===== config.mk =====
export PLATFORM = ihp-sg13g2
export DESIGN_NAME = frequency_meter
export DESIGN_NICKNAME = d
export VERILOG_FILES = /design/src/rtl/frequency_meter.sv
export SDC_FILE = /design/constraint.sdc
export NUM_CORES = 1
export LEC_CHECK = 0
export BUFFER_PORTS_ARGS = -buffer_cell sg13g2_buf_2
export CAP_MARGIN = 0
export CELL_PAD_IN_SITES_DETAIL_PLACEMENT = 1
export CELL_PAD_IN_SITES_GLOBAL_PLACEMENT = 1
export CORE_MARGIN = 20
export CORE_UTILIZATION = 50
export CTS_BUF_LIST = sg13g2_buf_2
export DETAILED_ROUTE_END_ITERATION = 12
export GPL_ROUTABILITY_DRIVEN = 0
export HOLD_SLACK_MARGIN = 0.08
export PLACE_DENSITY = 0.87
export SYNTH_ARGS = -nofsm -noshare
export SYNTH_HDL_FRONTEND = slang
export SYNTH_SLANG_ARGS = --single-unit

===== constraint.sdc =====
create_clock -name clk -period 4.3 [get_ports clk]
set_input_delay 0.645 -clock clk [delete_from_list [all_inputs] [get_ports clk]]
set_output_delay 0.645 -clock clk [all_outputs]
set_load 0.02 [all_outputs]

===== src/rtl/frequency_meter.sv =====
// frequency_meter: counts rising edges of sig_in over a gate window of
// GATE_CYCLES clk cycles and publishes the count, a saturation flag and a
// one-cycle valid pulse at the end of every window while en stays high.
// Optional feature macro: FREQ_METER_SYNC_EN adds a two-flop input
// synchronizer in front of the edge detector (default: single sample flop).
module frequency_meter #(
  parameter int GATE_CYCLES = 50_000_000,
  parameter int COUNT_W     = 32
) (
  input  logic               clk,
  input  logic               reset,
  input  logic               en,
  input  logic               sig_in,
  output logic [COUNT_W-1:0] freq_out,
  output logic               valid,
  output logic               ovf,
  output logic               busy
);

  localparam int                 GATE_W    = (GATE_CYCLES > 1) ? $clog2(GATE_CYCLES) : 1;
  localparam logic [GATE_W-1:0]  GATE_LAST = GATE_W'(GATE_CYCLES - 1);
  localparam logic [COUNT_W-1:0] COUNT_MAX = '1;

  typedef enum logic [1:0] {
    IDLE,
    ARM,
    MEASURE
  } state_t;

  state_t             state;
  state_t             state_next;
  logic               sig_s;
  logic               sig_d;
  logic               sig_edge;
  logic [GATE_W-1:0]  gate_cnt;
  logic [COUNT_W-1:0] edge_cnt;
  logic               sticky_ovf;
  logic               counting;
  logic               window_end;
  logic               cnt_at_max;

`ifdef FREQ_METER_SYNC_EN
  logic sig_meta;

  // Two-flop synchronizer: sig_in is asynchronous to clk
  always_ff @(posedge clk or posedge reset) begin
    if (reset) begin
      sig_meta <= 1'b0;
      sig_s    <= 1'b0;
    end else begin
      sig_meta <= sig_in;
      sig_s    <= sig_meta;
    end
  end
`else
  // Single sample register: sig_in is already synchronous to clk
  always_ff @(posedge clk or posedge reset) begin
    if (reset) begin
      sig_s <= 1'b0;
    end else begin
      sig_s <= sig_in;
    end
  end
`endif

  // Edge-detect history; loading it during ARM hides an already-high level
  always_ff @(posedge clk or posedge reset) begin
    if (reset) begin
      sig_d <= 1'b0;
    end else begin
      sig_d <= sig_s;
    end
  end

  assign sig_edge   = sig_s & ~sig_d;
  assign cnt_at_max = (edge_cnt == COUNT_MAX);

  // State register
  always_ff @(posedge clk or posedge reset) begin
    if (reset) begin
      state <= IDLE;
    end else begin
      state <= state_next;
    end
  end

  // Next-state logic: dropping en anywhere in MEASURE aborts the window
  always_comb begin
    state_next = state;
    case (state)
      IDLE:    if (en) state_next = ARM;
      ARM:     state_next = MEASURE;
      MEASURE: if (!en) state_next = IDLE;
      default: state_next = IDLE;
    endcase
  end

  // Output decode: counting only while measuring with en still high
  always_comb begin
    counting   = (state == MEASURE) && en;
    window_end = counting && (gate_cnt == GATE_LAST);
  end

  // Gate and edge counters; cleared outside MEASURE and at each window end
  always_ff @(posedge clk or posedge reset) begin
    if (reset) begin
      gate_cnt   <= '0;
      edge_cnt   <= '0;
      sticky_ovf <= 1'b0;
    end else if (!counting || window_end) begin
      gate_cnt   <= '0;
      edge_cnt   <= '0;
      sticky_ovf <= 1'b0;
    end else begin
      gate_cnt <= gate_cnt + GATE_W'(1);
      if (sig_edge) begin
        if (cnt_at_max) begin
          sticky_ovf <= 1'b1;
        end else begin
          edge_cnt <= edge_cnt + COUNT_W'(1);
        end
      end
    end
  end

  // Publish the result, including an edge on the window-end cycle itself
  always_ff @(posedge clk or posedge reset) begin
    if (reset) begin
      freq_out <= '0;
      ovf      <= 1'b0;
      valid    <= 1'b0;
      busy     <= 1'b0;
    end else begin
      valid <= window_end;
      busy  <= (state != IDLE);
      if (window_end) begin
        freq_out <= (sig_edge && !cnt_at_max) ? edge_cnt + COUNT_W'(1) : edge_cnt;
        ovf      <= sticky_ovf | (sig_edge & cnt_at_max);
      end
    end
  end

endmodule


==> results of run 1 <==
## layout by cell type, fill, tap and decap left out, drive strengths merged
master / netlist / final
dfrbpq: 98 / 98
nor3: 3 / 3
nand2b: 2 / 2
inv: 7 / 21
o21ai: 39 / 39
xor2: 36 / 36
nor4: 4 / 4
a21o: 2 / 2
xnor2: 12 / 12
or2: 2 / 2
nand3: 31 / 31
a21oi: 2 / 2
and2: 14 / 14
mux2: 2 / 2
nand4: 20 / 20
nor2: 66 / 66
buf: 17 / 89
or4: 1 / 1
nand2: 49 / 49
and3: 7 / 7
and4: 10 / 10
nor2b: 2 / 2
nand3b: 1 / 1
## cell families after synthesis
kind of cell           count (synthesis)  share of synthesized area (%)
AO/OA/AOI/OAI                         43                           4.91
AND/OR/NAND/NOR                      212                           23.3
flip-flops                            98                           59.4
buffers and inverters                 24                           3.36
XOR/XNOR                              48                           8.61
multiplexers                           2                          0.449
## worst max-delay path by stage
stage | from | end | slack, ps | cells after the start
after global placement | gate_cnt[12] | gate_cnt[12] | 2450 | 9
final | gate_cnt[12] | gate_cnt[15] | 2300 | 9
after floorplan | reset | busy | 1760 | 1
after CTS | gate_cnt[12] | gate_cnt[15] | 2280 | 9
after detailed placement | gate_cnt[12] | gate_cnt[15] | 2320 | 9
after global routing | gate_cnt[12] | gate_cnt[15] | 2110 | 9
## synth_stat cells, types with 3 or more instances
master / number / area, sq um
nor2_1: 66 / 479
inv_1: 7 / 38.1
buf_1: 4 / 29.0
xnor2_1: 12 / 174
dfrbpq_1: 98 / 4800
nand2_1: 49 / 356
buf_8: 6 / 142
nor4_2: 3 / 65.3
o21ai_1: 39 / 354
and2_1: 14 / 127
nor3_1: 3 / 27.2
buf_2: 7 / 63.5
nand4_1: 20 / 218
xor2_1: 36 / 523
and4_1: 10 / 145
nand3_1: 31 / 281
and3_1: 7 / 88.9
## worst max-delay path, stage by stage, from the launching register on
cell      delay, ps
dfrbpq_1        250
nand4_1         280
or4_1           270
nor4_2          150
nand3_1         200
nand2_1         160
buf_1           170
buf_1           170
buf_1           170
nor2_1           70
## power by group through the flow
stage               clock [mW]  sequential [mW]  combinational [mW]
floorplan                    0             1.28              0.0619
global placement             0             1.27              0.0641
detailed placement           0             1.27              0.0667
CTS                      0.294             1.24              0.0671
global route             0.330             1.24              0.0742
finish                   0.284             1.25              0.0653
## metal layers
layer | part of all wire (%) | GRT usage [%] | vias to the layer above
Metal5 | 0.17 | 0 | -
Metal4 | 3.5 | 0.0479 | 2
Metal3 | 37 | 9.23 | 73
Metal2 | 59 | 20.3 | 1516
Metal1 | - | - | 1689
## through the flow
step / hold slack, ps / util [%] / power [mW] / cells / setup slack (ps)
2_1_floorplan: 192 / - / 1.34 / 427 / 1760
6_report: 209 / 56.6 / 1.59 / 513 / 2300
3_5_place_dp: 195 / 55.1 / 1.34 / 482 / 2320
4_1_cts: 208 / 56.6 / 1.61 / 513 / 2280
3_3_place_gp: 196 / 55.1 / 1.34 / 482 / 2450
5_1_grt: 221 / 56.6 / 1.65 / 513 / 2110
## state kept, by name, summed over array words and instances, names as in the netlist, 2 cells and up
register  count
edge_cnt     32
freq_out     32
gate_cnt     26
state         2
## final cells by class
cell class	instances	area [sq um]
Fill cell	996	6650
Sequential cell	98	4800
Multi-Input combinational cell	305	3020
Timing Repair Buffer	72	591
Clock buffer	17	154
Clock inverter	14	76.2
Inverter	7	38.1
==> impl_metrics.env, run 1 <==
export IMPL_run_status="finished, violations left"
export IMPL_violations="max-fanout violations"
export IMPL_reg2reg_slack_ps=2300
export IMPL_drt_pass1_iterations=4
export IMPL_grt_pass1_vias=3538
export IMPL_regToRegStartpoint="gate_cnt[12]"
export IMPL_nNetsFinal=505
export IMPL_dp_hpwl_um=11100
export IMPL_start_util_pct=52.8
export IMPL_p_leak_nw=397
export IMPL_metal4RoutedLength_um=496
export IMPL_io_pins=39
export IMPL_syn_inst=427
export IMPL_finalCritPeriodShare_pct=46.4
export IMPL_pwr_share_clk_pct=17.8
export IMPL_drc=0
export IMPL_path_clk_slew_ps=80
export IMPL_setup_viol=0
export IMPL_hold_path_class="flop to flop"
export IMPL_fin_crit_ps=2000
export IMPL_drive_gt1_share_pct=11.7
export IMPL_ys_warn_count=1
export IMPL_cts_resized_gates=0
export IMPL_final_area_sq_mm=0.00868
export IMPL_slew_headroom_pct=81.5
export IMPL_cts_sinks=98
export IMPL_numCtsBuffers=17
export IMPL_drv_fanout=1
export IMPL_ys_types=28
export IMPL_clk_latency_ps=350
export IMPL_skew_ps=11.7
export IMPL_synth_area_per_cell_sq_um=18.9
export IMPL_swShare_pct=15.8
export IMPL_wirelength_um=14100
export IMPL_cts_root_buf="buf_2"
export IMPL_vias_per_cell=6.39
export IMPL_core_sq_mm=0.0153
export IMPL_hold_viol=0
export IMPL_diodes=0
export IMPL_dr_wl_metal3_um=5250
export IMPL_area_delta_synth_final_pct=7.27
export IMPL_drtAntennaViolNets=0
export IMPL_port_buffers=38
export IMPL_maxSlewViolCount=0
export IMPL_num_rows=32
export IMPL_drt_iter0_drc=182
export IMPL_pwr_share_comb_pct=4.1
export IMPL_tightestPinTransition_ps=465
export IMPL_grt_pass1_wl_um=22900
export IMPL_ys_seq_elements=98
export IMPL_chipHeight_um=167
export IMPL_required_ps=4530
export IMPL_startpoint_type="flop"
export IMPL_wl_per_cell_um=27.4
export IMPL_metal2Wirelength_um=8290
export IMPL_r2r_cells=9
export IMPL_dieArea_sq_mm=0.0280
export IMPL_n_tap_cell=0
export IMPL_synth_ff_type="dfrbpq_1"
export IMPL_vias=3280
export IMPL_crit_arrival_ps=2230
export IMPL_ctsHtreeMaxLevel=4
export IMPL_antenna_found_initial=0
export IMPL_max_freq_mhz=501
export IMPL_grt_usage_pct=7.06
export IMPL_gr_total_overflow=0
export IMPL_reg2reg_to="gate_cnt[15]"
export IMPL_placed_cell_area_sq_mm=0.00845
export IMPL_rsz0062_at_grt="no"
export IMPL_finalSetupTns_ps=0
export IMPL_grt_max_degree=17
export IMPL_holdPathEnd="sig_d"
export IMPL_synth_seq_area_share_pct=59.4
export IMPL_worst_ir_drop_vdd_mv=2.53
export IMPL_worstHoldStart="sig_s"
export IMPL_worst_setup_path_end_kind="flop"
export IMPL_dieWidth_um=167
export IMPL_hold_depth=0
export IMPL_power_switching_uw=252
export IMPL_syn_nets=431
export IMPL_seq_power_share_pct=78.1
export IMPL_internal_power_mw=1.34
export IMPL_cts_hold_buf=0
export IMPL_p_per_area_mw_per_mm2=184
export IMPL_postCtsSetupBuffers=0
export IMPL_syn_cell_area_sq_mm=0.00809
export IMPL_clockBufferDepth=2
export IMPL_cts_tree="done"
export IMPL_max_cap_violations=0
export IMPL_crit_fanout=7
export IMPL_criticalPathCategory="flop to flop"
Power figures use the tool's default switching activity.
==> run 2, diff against run 1 <==
CORE_UTILIZATION = 45   (was 50)
PLACE_DENSITY = 0.82   (was 0.87)
clock period = 1.7 ns   (was 4.3 ns; I/O delays follow)
==> run 2 against run 1 <==
Net effect: the flow still finishes with violations (max-fanout violations); largest cell class unchanged; worst hold slack got worse by 77 ps; largest power group unchanged; fmax rose by 27%; first-iteration DRC count shrank 36%; flip-flop and latch count stayed put; utilization down 4.8 points.
==> impl_metrics.env, run 2 (synthesis results as in run 1) <==
export IMPL_run_status="finished, violations left"
export IMPL_violations="max-fanout violations"
export IMPL_cp_startpoint="gate_cnt[12]"
export IMPL_maxSlewViolCount=0
export IMPL_regToRegStartpoint="gate_cnt[12]"
export IMPL_slew_headroom_pct=90.4
export IMPL_grt_max_degree=17
export IMPL_diodes=0
export IMPL_dieArea_sq_mm=0.0303
export IMPL_power_mw=4.07
export IMPL_reg2reg_slack_ps=130
export IMPL_fin_crit_ps=1570
export IMPL_crit_arrival_ps=1800
export IMPL_num_rows=34
export IMPL_r2r_cells=7
export IMPL_ctsHtreeMaxLevel=4
export IMPL_rsz0062_at_grt="no"
export IMPL_skew_ps=20.6
export IMPL_drt_iter0_drc=116
export IMPL_postCtsSetupBuffers=0
export IMPL_drt_pass1_iterations=4
export IMPL_dieWidth_um=174
export IMPL_chipHeight_um=174
export IMPL_hold_viol=0
export IMPL_crit_fanout=8
export IMPL_vias=3276
export IMPL_wirelength_um=14000
export IMPL_tightestPinTransition_ps=240
export IMPL_numCtsBuffers=17
export IMPL_nNetsFinal=521
export IMPL_placed_cells=496
export IMPL_port_buffers=38
export IMPL_cts_tree="done"
export IMPL_setup_viol=0
export IMPL_dp_hpwl_um=10800
export IMPL_layout_commonest_cell="dfrbpq_1"
export IMPL_area_delta_synth_final_pct=9.74
export IMPL_wl_per_cell_um=26.4
export IMPL_hold_path_class="input port to async pin"
export IMPL_gr_total_overflow=0
export IMPL_grt_pass1_vias=3524
export IMPL_drv_fanout=1
export IMPL_grt_pass1_wl_um=22600
export IMPL_vias_per_cell=6.19
export IMPL_critPathCapture="freq_out[17]"
export IMPL_drive_gt1_share_pct=13.8
export IMPL_reg2reg_to="freq_out[17]"
export IMPL_cts_sinks=98
export IMPL_start_util_pct=47.2
export IMPL_required_ps=1930
export IMPL_clockBufferDepth=2
export IMPL_max_cap_violations=0
export IMPL_max_freq_mhz=636
export IMPL_fin_cells=529
export IMPL_finalSetupTns_ps=0
export IMPL_antenna_found_initial=0
export IMPL_final_cell_mix="dfrbpq_1, nor2_1, buf_2, nand2_1"
export IMPL_drc=0
export IMPL_fillers=1136
export IMPL_grt_usage_pct=6.40
export IMPL_reg_top3="edge_cnt x32, freq_out x32, gate_cnt x26"
export IMPL_criticalPathCategory="flop to flop"
export IMPL_finalCritPeriodShare_pct=92.5
export IMPL_clk_latency_ps=370
export IMPL_worst_setup_path_end_kind="flop"
export IMPL_p_per_area_mw_per_mm2=459
export IMPL_io_pins=39
export IMPL_drtAntennaViolNets=0
export IMPL_core_sq_mm=0.0171
export IMPL_p_leak_nw=499
export IMPL_n_tap_cell=0
export IMPL_worst_ir_drop_vdd_mv=8.29
export IMPL_startpoint_type="flop"
export IMPL_final_util_pct=51.8
export IMPL_path_clk_slew_ps=80
export IMPL_cts_root_buf="buf_2"
-- run 2: changes by cell type in the layout (fill, tap and decap cells not counted) --
cell,delta
buf_4,+2
buf_2,+6
nor4_1,-1
nor2_1,-1
inv_1,-1
buf_8,+1
nor4_2,+1
nor3_1,-1
inv_2,+1
dlygate4sd3_1,+2
nor3_2,+1
nor2_2,+1
buf_1,+5
-- run 2: what timing repair did --
| action | 4_1_cts | 5_1_grt |
|---|---|---|
| hold endpoints to repair | 2 | 0 |
| setup endpoints to repair | 0 | 25 |
| gates resized for setup | 0 | 3 |
| hold buffers | 2 | 0 |
-- run 2: area by class of cell --
| type | instances | area, sq um | area share [%] |
|---|---|---|---|
| clock inverter | 14 | 76.2 | 0.859 |
| sequential | 98 | 4800 | 54.1 |
| multi-input combinational | 305 | 3040 | 34.2 |
| inverter | 7 | 39.9 | 0.450 |
| timing repair buffer | 88 | 767 | 8.65 |
| clock buffer | 17 | 154 | 1.74 |
-- run 2: per-layer routing --
layer | track usage, % | up-vias | routed length (um)
Metal2 | 18.0 | 1491 | 8290
Metal5 | 0 | - | 0
Metal1 | - | 1728 | -
Metal4 | 0 | 0 | 274
Metal3 | 8.77 | 57 | 5390
-- run 2: critical path, stage by stage, from the launching register on --
cell	delay (ps)
dfrbpq_1	250
nand4_1	180
or4_1	220
nor4_2	160
nand4_1	200
buf_4	150
buf_1	150
o21ai_1	120
-- run 2: per-stage QoR --
step	setup WS (ps)	hold WS, ps	area (sq um)
after global routing	0.915	92.9	8880
final	127	132	8880
after floorplan	318	192	8090
after CTS	77.5	130	8850
after detailed placement	111	200	8590
after global placement	205	198	8590
-- run 2: worst min-delay path by stage --
stage / startpoint / endpoint / slack (ps) / cells after the start
after floorplan: sig_s / sig_d / 190 / 0
after global placement: sig_s / sig_d / 200 / 0
after detailed placement: sig_s / sig_d / 200 / 0
after CTS: reset / valid / 130 / 2
after global routing: reset / valid / 90 / 2
final: reset / valid / 130 / 2
-- run 2: power by group --
| group | switching (mW) | internal, mW | total [mW] |
|---|---|---|---|
| sequential | 0.0184 | 3.13 | 3.15 |
| combinational | 0.126 | 0.0640 | 0.190 |
| clock | 0.511 | 0.221 | 0.732 |
